**src/rtl/min_receive_fsm.sv**
```systemverilog
// MIN frame receiver: AA AA AA sync, ID, LEN, payload, CRC-32 (MSB first), EOF 55.
// Latency: o_valid / o_crc_err / o_frame_err pulse exactly 1 cycle after the deciding byte's i_valid.
// Backpressure: none; one byte is accepted on every cycle where i_en && i_valid, and i_en low freezes all state.
//
// Ports:
//   i_clk, i_rst_n          clock (rising edge) and synchronous active-low reset
//   i_en                    enable; when low, i_valid is ignored and the frame state holds
//   i_valid, i_data         one-cycle strobe plus the received UART byte
//   o_valid                 one-cycle pulse: good frame, o_id/o_len/o_data updated in the same cycle
//   o_id, o_len, o_data     last good frame; payload byte k sits at o_data[8*(MAX_PAYLOAD-k)-1 -: 8]
//   o_crc_err, o_frame_err  one-cycle error pulses (CRC mismatch / length overflow or missing EOF)
//   o_busy                  high whenever a frame is in progress
module min_receive_fsm #(
  parameter int MAX_PAYLOAD = 8
) (
  input  logic                     i_clk,
  input  logic                     i_rst_n,
  input  logic                     i_en,
  input  logic                     i_valid,
  input  logic [7:0]               i_data,
  output logic                     o_valid,
  output logic [7:0]               o_id,
  output logic [7:0]               o_len,
  output logic [8*MAX_PAYLOAD-1:0] o_data,
  output logic                     o_crc_err,
  output logic                     o_frame_err,
  output logic                     o_busy
);

  localparam logic [2:0] S_IDLE    = 3'd0;
  localparam logic [2:0] S_ID      = 3'd1;
  localparam logic [2:0] S_LEN     = 3'd2;
  localparam logic [2:0] S_PAYLOAD = 3'd3;
  localparam logic [2:0] S_CRC     = 3'd4;
  localparam logic [2:0] S_EOF     = 3'd5;

  localparam logic [7:0]  SYNC_BYTE = 8'hAA;
  localparam logic [7:0]  EOF_BYTE  = 8'h55;
  localparam logic [7:0]  MAX_LEN   = 8'(MAX_PAYLOAD);
  localparam logic [31:0] CRC_INIT  = 32'hFFFF_FFFF;

  logic [2:0]               state;
  logic [1:0]               aa_cnt;
  logic [31:0]              crc;
  logic [31:0]              rx_crc;
  logic [7:0]               cnt;
  logic [7:0]               id_q;
  logic [7:0]               len_q;
  logic [8*MAX_PAYLOAD-1:0] shadow;
  logic                     crc_ok;

  // Reflected CRC-32, one byte, LSB first.
  function automatic logic [31:0] crc32_byte(input logic [31:0] c, input logic [7:0] d);
    logic [31:0] r;
    r = c ^ {24'h0, d};
    for (int i = 0; i < 8; i++) begin
      r = r[0] ? ((r >> 1) ^ 32'hEDB8_8320) : (r >> 1);
    end
    return r;
  endfunction

  logic        take;
  logic        is_sync;
  logic        resync;
  logic        unstuff;
  logic [31:0] crc_next;
  logic [31:0] rx_crc_next;

  assign take        = i_en & i_valid;
  assign is_sync     = (i_data == SYNC_BYTE);
  // A third AA in a row always wins: it restarts a frame from any state.
  assign resync      = take && is_sync && (aa_cnt == 2'd2);
  // Inside a frame, a 55 right after AA AA is a stuffing byte, not data.
  assign unstuff     = take && (i_data == EOF_BYTE) && (aa_cnt == 2'd2) && (state != S_IDLE);
  assign crc_next    = crc32_byte(crc, i_data);
  assign rx_crc_next = {rx_crc[23:0], i_data};

  assign o_busy = (state != S_IDLE);

  always_ff @(posedge i_clk) begin
    if (!i_rst_n) begin
      state       <= S_IDLE;
      aa_cnt      <= 2'd0;
      crc         <= CRC_INIT;
      rx_crc      <= 32'd0;
      cnt         <= 8'd0;
      id_q        <= 8'd0;
      len_q       <= 8'd0;
      shadow      <= '0;
      crc_ok      <= 1'b0;
      o_valid     <= 1'b0;
      o_crc_err   <= 1'b0;
      o_frame_err <= 1'b0;
      o_id        <= 8'd0;
      o_len       <= 8'd0;
      o_data      <= '0;
    end else begin
      o_valid     <= 1'b0;
      o_crc_err   <= 1'b0;
      o_frame_err <= 1'b0;
      if (resync) begin
        state  <= S_ID;
        aa_cnt <= 2'd0;
        crc    <= CRC_INIT;
        rx_crc <= 32'd0;
        cnt    <= 8'd0;
        shadow <= '0;  // unfilled payload positions must read 0
        crc_ok <= 1'b0;
      end else if (unstuff) begin
        aa_cnt <= 2'd0;
      end else if (take) begin
        // aa_cnt cannot pass 2: an AA seen at 2 is the resync branch above.
        aa_cnt <= is_sync ? aa_cnt + 2'd1 : 2'd0;
        case (state)
          S_ID: begin
            id_q  <= i_data;
            crc   <= crc_next;
            state <= S_LEN;
          end
          S_LEN: begin
            len_q <= i_data;
            crc   <= crc_next;
            cnt   <= 8'd0;
            if (i_data > MAX_LEN) begin
              state       <= S_IDLE;
              o_frame_err <= 1'b1;
            end else if (i_data == 8'd0) begin
              state <= S_CRC;
            end else begin
              state <= S_PAYLOAD;
            end
          end
          S_PAYLOAD: begin
            crc <= crc_next;
            for (int k = 0; k < MAX_PAYLOAD; k++) begin
              if (cnt == 8'(k)) shadow[8*(MAX_PAYLOAD-k)-1 -: 8] <= i_data;
            end
            if (cnt == len_q - 8'd1) begin
              state <= S_CRC;
              cnt   <= 8'd0;
            end else begin
              cnt <= cnt + 8'd1;
            end
          end
          S_CRC: begin
            rx_crc <= rx_crc_next;
            if (cnt == 8'd3) begin
              state  <= S_EOF;
              cnt    <= 8'd0;
              crc_ok <= (rx_crc_next == ~crc);
            end else begin
              cnt <= cnt + 8'd1;
            end
          end
          S_EOF: begin
            state <= S_IDLE;
            if (i_data == EOF_BYTE) begin
              if (crc_ok) begin
                o_valid <= 1'b1;
                o_id    <= id_q;
                o_len   <= len_q;
                o_data  <= shadow;
              end else begin
                o_crc_err <= 1'b1;
              end
            end else if (!is_sync) begin
              // An AA here just drops the frame quietly; it may be the next header.
              o_frame_err <= 1'b1;
            end
          end
          default: state <= S_IDLE;  // S_IDLE waits for the header
        endcase
      end
    end
  end

endmodule

```
**config.mk**
```make
export PLATFORM = asap7
export DESIGN_NAME = min_receive_fsm
export DESIGN_NICKNAME = d
export VERILOG_FILES = /design/src/rtl/min_receive_fsm.sv
export SDC_FILE = /design/constraint.sdc
export NUM_CORES = 1
export LEC_CHECK = 0
export BUFFER_PORTS_ARGS = -buffer_cell BUFx4_ASAP7_75t_R
export CAP_MARGIN = 10
export CORE_MARGIN = 1.2
export CORE_UTILIZATION = 48
export CORNER = BC
export DETAILED_ROUTE_END_ITERATION = 16
export GPL_ROUTABILITY_DRIVEN = 0
export PLACE_DENSITY = 0.76
export SYNTH_ARGS = -nofsm -noshare
export SYNTH_HDL_FRONTEND = slang
export SYNTH_SLANG_ARGS = --single-unit
export TNS_END_PERCENT = 5
```
**constraint.sdc**
```tcl
# times in ps, capacitances in fF
create_clock -name i_clk -period 627 [get_ports i_clk]
set_clock_uncertainty 15 [all_clocks]
set_input_delay 125.4 -clock i_clk [delete_from_list [all_inputs] [get_ports i_clk]]
set_output_delay 125.4 -clock i_clk [all_outputs]
set_load 3 [all_outputs]
```
# Word-level counts from Yosys, hierarchy flattened
# Cells that the tools add are included.
# Widths: inputs -> output; s select.
# totals
register_bits,233
latchBits,0
word_cells,124
mem_count,0
mem_bits_ro,0
ram_bits,0
inputBits,12
output_inout_bits,84
# classes
bitwise,17
n_mux,26
reduce_logical,32
eq_ne,22
mul,0
shifts,0
add_sub_neg,3
n_lt_le_gt_ge,1
div_mod_pow,0
# ops
operator,n
$mux 32,8
$not 13->14,8
$reduce_and 4->1,13
$eq 32x32->1,1
$eq 8x3->1 const B,4
$not 32->32,1
$xor 32x8->32,1
$pmux 8 s3,1
$eq 8x2->1 const B,2
$logic_not 8->1,2
$mux 8,2
$mux 3,4
$pmux 3 s4,1
$reduce_and 3->1,3
$add 8x1->8 const B,1
$eq 8x1->1 const B,1
$eq 8x7->1 const B,1
$eq 8x8->1,1
$eq 8x8->1 const B,1
$gt 8x4->1 const B,1
$mux 1,8
$sub 8x1->8 const B,1
$eq 3x2->1 const B,2
$eq 3x3->1 const B,2
other kinds (17),31

# Depth between registers and ports, before layout
# Gate-level depths: netlist (run 1).
# logic_depth
depth_word,17
depth_mapped,10
ltp_nobuf,6

# Worst setup path after synthesis (run 1)
# Ideal clock, no wire load.
# synth_path
path_type,input -> register
startpoint,input i_data[3]
endpoint,register o_len[2]
path_slack_ps,288.3
path_buffers,4
setup_time_ps,15.2
t_required_ps,596.8
arrival_ps,308.5
stages,10
cell_sequence,BUFx2 -> AND4x1 -> AND3x1 -> NAND2x1 -> AND3x1 -> BUFx3 -> BUFx3 -> BUFx6f -> NAND2x1 -> OA211x2
# synth_via
elab_chain_len,6
word_cells_on_any_way,10
cone_classes,eq/ne (2); bitwise (2); reduce/logical (6)
# synth_lines
element,line_no,text
"start, declared",20,"input logic [7:0] i_data,"
$eq 8x7->1,"74, 157",
$logic_and 1x1->1 (3 in series),74,assign unstuff = take && (i_data == EOF_BYTE) && (aa_cnt == 2'd2) && (state != S_IDLE);
$not 1->1 (no source line),n/a,
$reduce_and 6->1 (no source line) *,n/a,
"end signal, assigned",161,o_len <= len_q;
"end, declared",23,"output logic [7:0] o_len,"
# Mark *: on every way between the ends. The rest lies on a longest branch, timed or not.
# A chain may end at the register's enable or synchronous reset.

# Worst setup path in the final report (run 1)
# layout_path
startpoint,input i_data[0]
endpoint,register o_len[6]
# Same word-level chain as after synthesis.

==> impl_metrics.env, run 1 <==
export IMPL_crit_fanout=62
export IMPL_ys_seq_area_frac=0.4234
export IMPL_start_kind="input pin"
export IMPL_peakVddDrop_mv=1.743
export IMPL_tightestPinTransition_ps=174.3
export IMPL_cellPowerDensity_nw_per_um2=6706
export IMPL_yosysTopAreaCellShare=0.4234
export IMPL_placed_area_um2=166.5
export IMPL_cts_setup_buffers=0
export IMPL_wl_per_cell_um=2.182
export IMPL_tns_ps=0
export IMPL_grt_overflow_total=0
export IMPL_fmax_ghz=2.910
export IMPL_port_buffers=95
export IMPL_areaGrowthSynthToFinish_pct=7.442
export IMPL_netlist_instances=1169
export IMPL_status="finished, final reports clean"
export IMPL_core_um2=329.2
export IMPL_fin_crit_sh=0.5481
export IMPL_synth_area_leaders="DFFHQNx1 (42%), OA211x2 (14%), NAND2x1 (12%)"
export IMPL_clockRootBuffer="BUFx4"
export IMPL_io_pins=96
export IMPL_hpwl_um=1944
export IMPL_hold_path_depth=1
export IMPL_grt_pass1_vias=8962
export IMPL_cap_violations=0
export IMPL_crit_type="in2reg"
export IMPL_layout_nets=1212
export IMPL_vias=10160
export IMPL_clk_pin_slew_ps=12
export IMPL_antenna_cells=0
export IMPL_rrSetupSlack_ps=307
export IMPL_drt_total_wl_um=2942
export IMPL_htreeDepth=1
export IMPL_die_area_um2=427.8
export IMPL_drv_slew=0
export IMPL_crit_path_cell_trace="BUFx4 > AND4x1 > AND4x2 > AOI21x1 > AND3x4 > BUFx3 > NAND2x1 > OA211x2"
export IMPL_grt_pass1_wl_um=4593
export IMPL_pre_cts_slack_ps=223.7
export IMPL_r2r_start="state[2]"
export IMPL_holdCritStartpoint="crc_ok"
export IMPL_hold_class="reg2reg"
export IMPL_grt_use_total=0.07995
export IMPL_cts_resized=0
export IMPL_synth_area_per_cell_um2=0.1373
export IMPL_synth_top_flop_cell="DFFHQNx1"
export IMPL_grt_setup_unrepaired="no"
export IMPL_die_y_um=20.68
export IMPL_start_util=0.4874
export IMPL_antenna_left=0
export IMPL_die_x_um=20.68
export IMPL_fin_area_um2=172.4
export IMPL_end_kind="register"
export IMPL_drc=0
export IMPL_drive_above_1_share=0.3995
export IMPL_insertion_delay_ps=72
export IMPL_min_to="o_crc_err"
export IMPL_hold_viol_final=0
export IMPL_synthArstFlopShare=0
export IMPL_worst_r2r_endpoint="o_len[6]"
export IMPL_slew_headroom=0.4552
export IMPL_synth_warnings=1
export IMPL_dr_pass1_iters=4
export IMPL_yosysTopAreaCell="DFFHQNx1"
export IMPL_setup_viol=0
export IMPL_synth_cell_type_count=38
export IMPL_cts_hold_buf=0
export IMPL_clockBufferDepth=3
export IMPL_clock_sinks=233
export IMPL_cp_arrival_ps=389
export IMPL_ys_ff_latch=233
export IMPL_syn_nets=1181
export IMPL_leakage_nw=123.1
export IMPL_post_route_min_period_ps=343.7
export IMPL_cp_slowest_cell="BUFx3"
export IMPL_via_per_inst=7.536
export IMPL_drt_first_iter_violations=228
export IMPL_cts_tree="built"
export IMPL_rows=67
export IMPL_grt_max_degree=101
export IMPL_syn_area_um2=160.5
export IMPL_cp_required_ps=672
export IMPL_worst_r2r_path_depth=7
export IMPL_final_setup_worst_slack_ps=283.3
export IMPL_fillers=1606
export IMPL_cts_made_buffers=26
export IMPL_slowest_delay_ps=35
logic make-up (layout without fill, tap and decap cells):
| logic type | Yosys count | count (layout) | synth area share |
|---|---|---|---|
| buf+inv | 212 | 257 | 0.08432 |
| flops | 233 | 233 | 0.4234 |
| xor+xnor | 96 | 96 | 0.09631 |
| compound gates | 254 | 254 | 0.1817 |
| simple gates | 374 | 374 | 0.2142 |
worst max-delay path, delay by kind of cell:
family                 cells  cell delay [ps]
AO/OA/AOI/OAI              2               42
buffers and inverters      2               56
AND/OR/NAND/NOR            4              116
sequential cells by signal, indices dropped and copies added, names as in the netlist, 8 cells and up:
name	count
rx_crc	24
len_q	8
cnt	8
shadow	64
crc	32
id_q	8
o_id	8
o_data	64
o_len	8
stage by stage:
stage	hold WS, ps	cells	power (mW)	util
2_1_floorplan	24.92	1169	0.7427	-
3_3_place_gp	28.33	1305	0.7536	0.5050
3_5_place_dp	27.51	1306	0.7554	0.5058
4_1_cts	28.74	1348	1.158	0.5237
5_1_grt	30.15	1348	1.180	0.5237
6_report	28.73	1348	1.156	0.5237
Yosys cell counts, types with 4 or more instances:
cell / count
AO21x1: 36
OR5x1: 20
INVx1: 114
XOR2x2: 35
OA211x2: 188
AND2x2: 42
BUFx3: 19
AND4x1: 16
XNOR2x2: 57
AND5x1: 8
DFFHQNx1: 233
OR3x1: 14
OR4x1: 8
BUFx6f: 9
AOI21x1: 5
OA21x2: 7
NOR2x1: 11
OR2x2: 4
AOI211x1: 4
AND3x1: 19
XNOR2x1: 4
BUFx2: 66
NAND2x1: 226
worst max-delay path by stage:
stage,depth (start not counted),from,slack [ps],endpoint
after floorplan,10,i_data[3],288,o_len[2]
after global placement,8,i_data[6],228,o_len[7]
after detailed placement,8,i_data[6],224,o_len[7]
after CTS,2,state[2],298,o_busy
after global routing,8,i_data[0],276,o_data[62]
final,8,i_data[0],283,o_len[6]
layout by cell type, fill, tap and decap left out, types with 5 or more instances in the layout:
cell type,synthesis,layout
AND2x2,42,42
AND3x1,19,18
AND4x1,16,16
AND5x1,8,8
AO21x1,36,36
AOI21x1,5,5
BUFx2,66,11
BUFx4,0,98
BUFx8,0,24
DFFHQNx1,233,233
INVx1,114,114
NAND2x1,226,226
NOR2x1,11,11
OA211x2,188,188
OA21x2,7,7
OR3x1,14,14
OR4x1,8,8
OR5x1,20,20
XNOR2x2,57,57
XOR2x2,35,35
layer usage:
layer  routed length (um)  part of all wire  global-route usage
M4                    251             0.085             0.01782
M7                      0                 0                   0
M6                      0                 0                   0
M2                   1187              0.40              0.1908
M3                   1443              0.49              0.1648
M5                     59             0.020             0.01339
where the power goes:
part           leakage (nW)  internal (mW)  switching, mW
clock network          4.85          0.229          0.189
registers              37.2          0.571        0.00780
logic                  81.1         0.0904         0.0692
total                   123          0.890          0.266
final cells by class:
type | count | area (um2) | area share
Clock buffer | 42 | 5.890 | 0.03416
Multi-Input combinational cell | 724 | 79.11 | 0.4589
Sequential cell | 233 | 67.94 | 0.3941
Inverter | 114 | 4.986 | 0.02892
Tap cell | 134 | 3.907 | 0.02266
Timing Repair Buffer | 101 | 10.57 | 0.06131
Note: power is estimated with default switching activity, not from simulation.
==> run 2: changes to the inputs <==
Settings changed: ABC_AREA from default to 1.
Clock period 627 ps to 330 ps, I/O delays scaled along.
==> run 2 against run 1 <==
  * Count of clock-buffer cells in the layout up 1
  * Register-to-register slack lost 270 ps
  * Sequential cell count unchanged
  * First-iteration DRC count grew 18%
  * Die area rose by 2.4%
  * Via count grew 3.4%
  * Synthesized cell count increased by 6.5%
  * Critical path type is now reg2reg
==> impl_metrics.env, run 2 <==
export IMPL_cts_made_buffers=27
export IMPL_final_setup_worst_slack_ps=40.31
export IMPL_synth_comb_area_leader="compound AO/OA/AOI/OAI gates"
export IMPL_layout_nets=1343
export IMPL_hpwl_um=2253
export IMPL_drt_total_wl_um=3091
export IMPL_synth_area_leaders="DFFHQNx1 (41%), AOI21x1 (12%), OA21x2 (8.5%)"
export IMPL_cp_arrival_ps=336
export IMPL_insertion_delay_ps=74
export IMPL_status="finished, final reports clean"
export IMPL_peakVddDrop_mv=3.105
export IMPL_cp_startpoint="state[2]"
export IMPL_via_per_inst=7.076
export IMPL_end_kind="register"
export IMPL_p_clk_frac=0.399
export IMPL_cellPowerDensity_nw_per_um2=11420
export IMPL_ys_seq_area_frac=0.4121
export IMPL_grt_use_total=0.08529
export IMPL_core_um2=339.1
export IMPL_cts_resized=0
export IMPL_fin_crit_sh=0.8779
export IMPL_intPower_mw=1.607
export IMPL_cts_tree="built"
export IMPL_synth_top_flop_cell="DFFHQNx1"
export IMPL_synth_cell_type_count=37
export IMPL_comb_power_share=0.090
export IMPL_switching_share=0.2285
export IMPL_syn_area_um2=164.9
export IMPL_grt_max_degree=44
export IMPL_io_pins=96
export IMPL_drt_first_iter_violations=269
export IMPL_layout_commonest_cell="DFFHQNx1"
export IMPL_seqPwrFrac=0.511
export IMPL_clk_pin_slew_ps=13
export IMPL_die_x_um=20.93
export IMPL_syn_nets=1257
export IMPL_post_route_min_period_ps=289.7
export IMPL_start_kind="register"
export IMPL_fmax_ghz=3.452
export IMPL_synthAdderAreaFrac=0
export IMPL_synth_simple_area_share=0.09330
export IMPL_yosysTopAreaCellShare=0.4121
export IMPL_die_area_um2=438.2
export IMPL_vias=10500
export IMPL_p_sw_uw=476.2
export IMPL_htreeDepth=1
export IMPL_r2r_start="state[2]"
export IMPL_grt_pass1_vias=9668
export IMPL_hold_viol_final=0
export IMPL_antenna_cells=0
export IMPL_die_y_um=20.93
export IMPL_holdCritStartpoint="i_data[4]"
export IMPL_rows=68
export IMPL_setup_viol=0
export IMPL_dr_pass1_iters=3
export IMPL_start_util=0.4862
export IMPL_reg_largest_list="o_data: 64 flops, shadow: 64 flops, crc: 32 flops"
export IMPL_synthXorXnorAreaFrac=0.08949
export IMPL_clockRootBuffer="BUFx4"
export IMPL_ys_ff_latch=233
export IMPL_synthArstFlopShare=0
export IMPL_synth_compound_area_frac=0.3125
export IMPL_slew_headroom=0.6111
export IMPL_yosysTopAreaCell="DFFHQNx1"
export IMPL_leakage_nw=124.0
export IMPL_utilization=0.5384
export IMPL_clock_sinks=233
export IMPL_areaGrowthSynthToFinish_pct=10.72
export IMPL_cap_violations=0
export IMPL_grt_pass1_wl_um=4937
export IMPL_tightestPinTransition_ps=124.4
export IMPL_mostFrequentLayoutCells="DFFHQNx1 (233), INVx1 (199), AOI21x1 (175)"
export IMPL_crit_type="reg2reg"
export IMPL_netlist_instances=1245
export IMPL_synth_area_per_cell_um2=0.1324
export IMPL_crit_fanout=15
export IMPL_cp_required_ps=377
export IMPL_antenna_left=0
export IMPL_grt_overflow_total=0
export IMPL_pre_cts_slack_ps=10.84
export IMPL_cts_hold_buf=0
export IMPL_ys_top_cells_by_count="DFFHQNx1 (233), INVx1 (201), AOI21x1 (175)"
export IMPL_wl_per_cell_um=2.083
export IMPL_drv_slew=0
export IMPL_drc=0
export IMPL_clockBufferDepth=3
export IMPL_synth_warnings=1
export IMPL_hold_class="in2reg"
export IMPL_yosysMostFrequentCell="DFFHQNx1"
export IMPL_port_buffers=95
export IMPL_drive_above_1_share=0.3272
export IMPL_grt_setup_unrepaired="no"
export IMPL_tns_ps=0
export IMPL_cts_setup_buffers=0
==> run 2: logic make-up after synthesis <==
logic type      Yosys count
compound gates          480
xor+xnor                 92
buf+inv                 281
flops                   233
simple gates            159
==> run 2: layout make-up <==
class                      count  area, um2
tap                          136      3.966
inverter                     208      9.244
multi-input combinational    731      81.66
fill                        1704      156.5
timing repair buffer         130      13.46
clock buffer                  43      6.051
sequential                   233      67.94
clock inverter                 3     0.2187
==> run 2: worst paths after layout <==
path	end	slack, ps	depth (start not counted)
setup / recovery	shadow[17]	40	10
hold / removal	rx_crc[4]	5	2
setup reg to reg	shadow[17]	40	10
hold reg to reg	shadow[52]	23	1
==> run 2: layer usage <==
metal | wire [um] | share of wire | global-route usage | vias to the layer above
M1 | - | - | - | 4216
M2 | 1256 | 0.41 | 0.2049 | 5739
M3 | 1530 | 0.49 | 0.1757 | 444
M4 | 208 | 0.067 | 0.01422 | 102
M5 | 96 | 0.031 | 0.01831 | 0
M6 | 0 | 0 | 0 | 0
M7 | 0 | 0 | 0 | -
==> run 2: through the flow <==
stage | power [mW] | std cells | hold WS [ps] | cell area (um2)
2_1_floorplan | 1.265 | 1245 | 21.46 | 164.9
3_3_place_gp | 1.285 | 1438 | 22.96 | 176.3
3_5_place_dp | 1.287 | 1438 | 22.89 | 176.3
4_1_cts | 2.090 | 1484 | 2.846 | 182.5
5_1_grt | 2.131 | 1484 | 0.7528 | 182.5
6_report | 2.084 | 1484 | 4.804 | 182.5
==> run 2: critical path: stages (launching register included) <==
cell      delay (ps)
DFFHQNx1          51
INVx2             12
OR3x2             29
AND2x4            17
INVx2              5
OAI21x1           23
OR4x1             34
BUFx3             23
NOR2x2            32
OAI21x1           14
AOI21x1           13
==> run 2: power by group through the flow <==
stage / Sequential [mW] / Clock, mW / Combinational (mW)
4_1_cts: 1.07 / 0.837 / 0.188
6_report: 1.06 / 0.831 / 0.188
2_1_floorplan: 1.10 / 0 / 0.165
3_5_place_dp: 1.10 / 0 / 0.187
5_1_grt: 1.06 / 0.872 / 0.195
3_3_place_gp: 1.10 / 0 / 0.186
==> run 3: changes to the inputs <==
Settings changed: PLACE_DENSITY 0.76 to 0.78, REMOVE_ABC_BUFFERS from default to 1.
Clock period 330 ps to 230 ps, I/O delays scaled along.
==> run 3 against run 2 <==
  * The flow now finishes with violations (negative setup slack)
  * Count of clock-buffer cells in the layout up 3
  * Non-clock buffer count rose by 145
  * Via count is 7.5% higher
  * Critical endpoint is now shadow[10]
==> impl_metrics.env, run 3 (synthesis results as in run 2) <==
export IMPL_grt_use_total=0.09086
export IMPL_end_kind="register"
export IMPL_fin_crit_sh=1.105
export IMPL_start_util=0.4862
export IMPL_start_kind="register"
export IMPL_leakage_nw=142.9
export IMPL_reg_largest_list="o_data: 64 flops, shadow: 64 flops, crc: 32 flops"
export IMPL_cellPowerDensity_nw_per_um2=15630
export IMPL_fmax_ghz=3.935
export IMPL_clockBufferDepth=3
export IMPL_utilization=0.5873
export IMPL_clockRootBuffer="BUFx4"
export IMPL_clk_pin_slew_ps=13
export IMPL_hold_viol_final=0
export IMPL_placed_area_um2=187.1
export IMPL_tns_ps=-3325
export IMPL_peakVddDrop_mv=6.052
export IMPL_cap_violations=0
export IMPL_total_power_mw=3.113
export IMPL_grt_pass1_vias=10440
export IMPL_die_area_um2=438.2
export IMPL_slowest_delay_ps=41
export IMPL_setup_viol=221
export IMPL_areaGrowthSynthToFinish_pct=20.79
export IMPL_grt_overflow_total=0
export IMPL_post_route_min_period_ps=254.2
export IMPL_mostFrequentLayoutCells="DFFHQNx1 (232), INVx1 (194), AOI21x1 (175)"
export IMPL_core_um2=339.1
export IMPL_cts_made_buffers=27
export IMPL_whs_ps=3.300
export IMPL_grt_pass1_wl_um=5253
export IMPL_hold_class="in2reg"
export IMPL_cp_slowest_cell="DFFHQNx1"
export IMPL_pre_cts_slack_ps=-42.57
export IMPL_die_x_um=20.93
export IMPL_tightestPinTransition_ps=83.44
export IMPL_htreeDepth=1
export IMPL_via_per_inst=6.899
export IMPL_insertion_delay_ps=75
export IMPL_wl_per_cell_um=2.048
export IMPL_crit_type="reg2reg"
export IMPL_fin_area_um2=199.1
export IMPL_io_pins=96
export IMPL_port_buffers=95
export IMPL_status="finished, violations left"
export IMPL_antenna_left=0
export IMPL_violations="negative setup slack"
export IMPL_stdcell_count=1636
export IMPL_die_y_um=20.93
export IMPL_cp_arrival_ps=299
export IMPL_clock_sinks=233
export IMPL_drv_slew=0
export IMPL_grt_setup_unrepaired="yes"
export IMPL_layout_nets=1494
export IMPL_post_place_cells=1554
export IMPL_crit_fanout=8
export IMPL_drc=0
export IMPL_vias=11290
export IMPL_drive_above_1_share=0.4053
export IMPL_rows=68
export IMPL_layout_commonest_cell="DFFHQNx1"
export IMPL_slew_headroom=0.7393
export IMPL_final_setup_worst_slack_ps=-24.16
export IMPL_cp_required_ps=275
export IMPL_drt_total_wl_um=3351
export IMPL_dr_pass1_iters=3
export IMPL_grt_max_degree=39
export IMPL_antenna_cells=0
export IMPL_drt_first_iter_violations=198
export IMPL_cts_tree="built"
export IMPL_crit_path_cell_trace="INVx2 > NOR2x1 > NAND2x1 > INVx1 > AND2x4 > INVx2 > OAI21x1 > OR4x1 > BUFx6f > NOR2x2 > OAI21x1 > AOI21x1"
export IMPL_cpLargestDelayFamily="simple AND/OR/NAND/NOR gates"
export IMPL_hpwl_um=2488
export IMPL_cp_num_buf_inv=4
==> run 3: cell count changes in the layout (fill, tap and decap cells not counted), sizes merged <==
cell / previous run / this run
INV: 211 / 209
AND2: 16 / 18
BUF: 173 / 321
NOR2: 49 / 53
==> run 3: final cells by class <==
cell class / count / area, um2
Sequential cell: 233 / 67.96
Clock inverter: 1 / 0.1166
Timing Repair Buffer: 275 / 27.80
Multi-Input combinational cell: 737 / 83.21
Clock buffer: 46 / 6.707
Fill cell: 1582 / 139.9
Tap cell: 136 / 3.966
Inverter: 208 / 9.390
==> run 3: routing by layer <==
metal  vias to the layer above  routed length [um]  track usage  share of wire
M1                        4523                   -            -              -
M2                        6148                1269       0.2100           0.38
M3                         539                1717       0.1986           0.51
M4                          77                 296      0.01599          0.088
M5                           0                  68      0.01257          0.020
M6                           0                   0            0              0
M7                           -                   0            0              0
==> run 3: power breakdown <==
group / total (mW) / leakage, nW / switching [mW] / internal (mW)
Combinational: 0.315 / 100 / 0.149 / 0.166
Sequential: 1.53 / 37.2 / 0.00000851 / 1.53
Clock: 1.27 / 5.72 / 0.543 / 0.726
==> run 3: final timing paths <==
path | startpoint | to | slack [ps] | cells after the start
max | aa_cnt[0] | shadow[10] | -24 | 12
min | i_data[3] | id_q[3] | 3 | 4
min reg2reg | shadow[44] | shadow[44] | 23 | 1
max reg2reg | aa_cnt[0] | shadow[10] | -24 | 12
==> run 3: what timing repair did <==
item / CTS / global route
setup buffers: 9 / 5
hold buffers: 9 / 2
pin swaps: 42 / 38
endpoints found under the setup margin: 226 / 229
resized for setup: 24 / 21
cloned: 5 / 5
endpoints found under the hold margin: 21 / 3
==> run 3: worst reg2reg max path, stage delays in order (launching register included) <==
cell and delay (ps):
DFFHQNx1 41, INVx2 10, NOR2x1 11, NAND2x1 10, INVx1 9, AND2x4 15, INVx2 5, OAI21x1 18
OR4x1 39, BUFx6f 20, NOR2x2 21, OAI21x1 13, AOI21x1 10
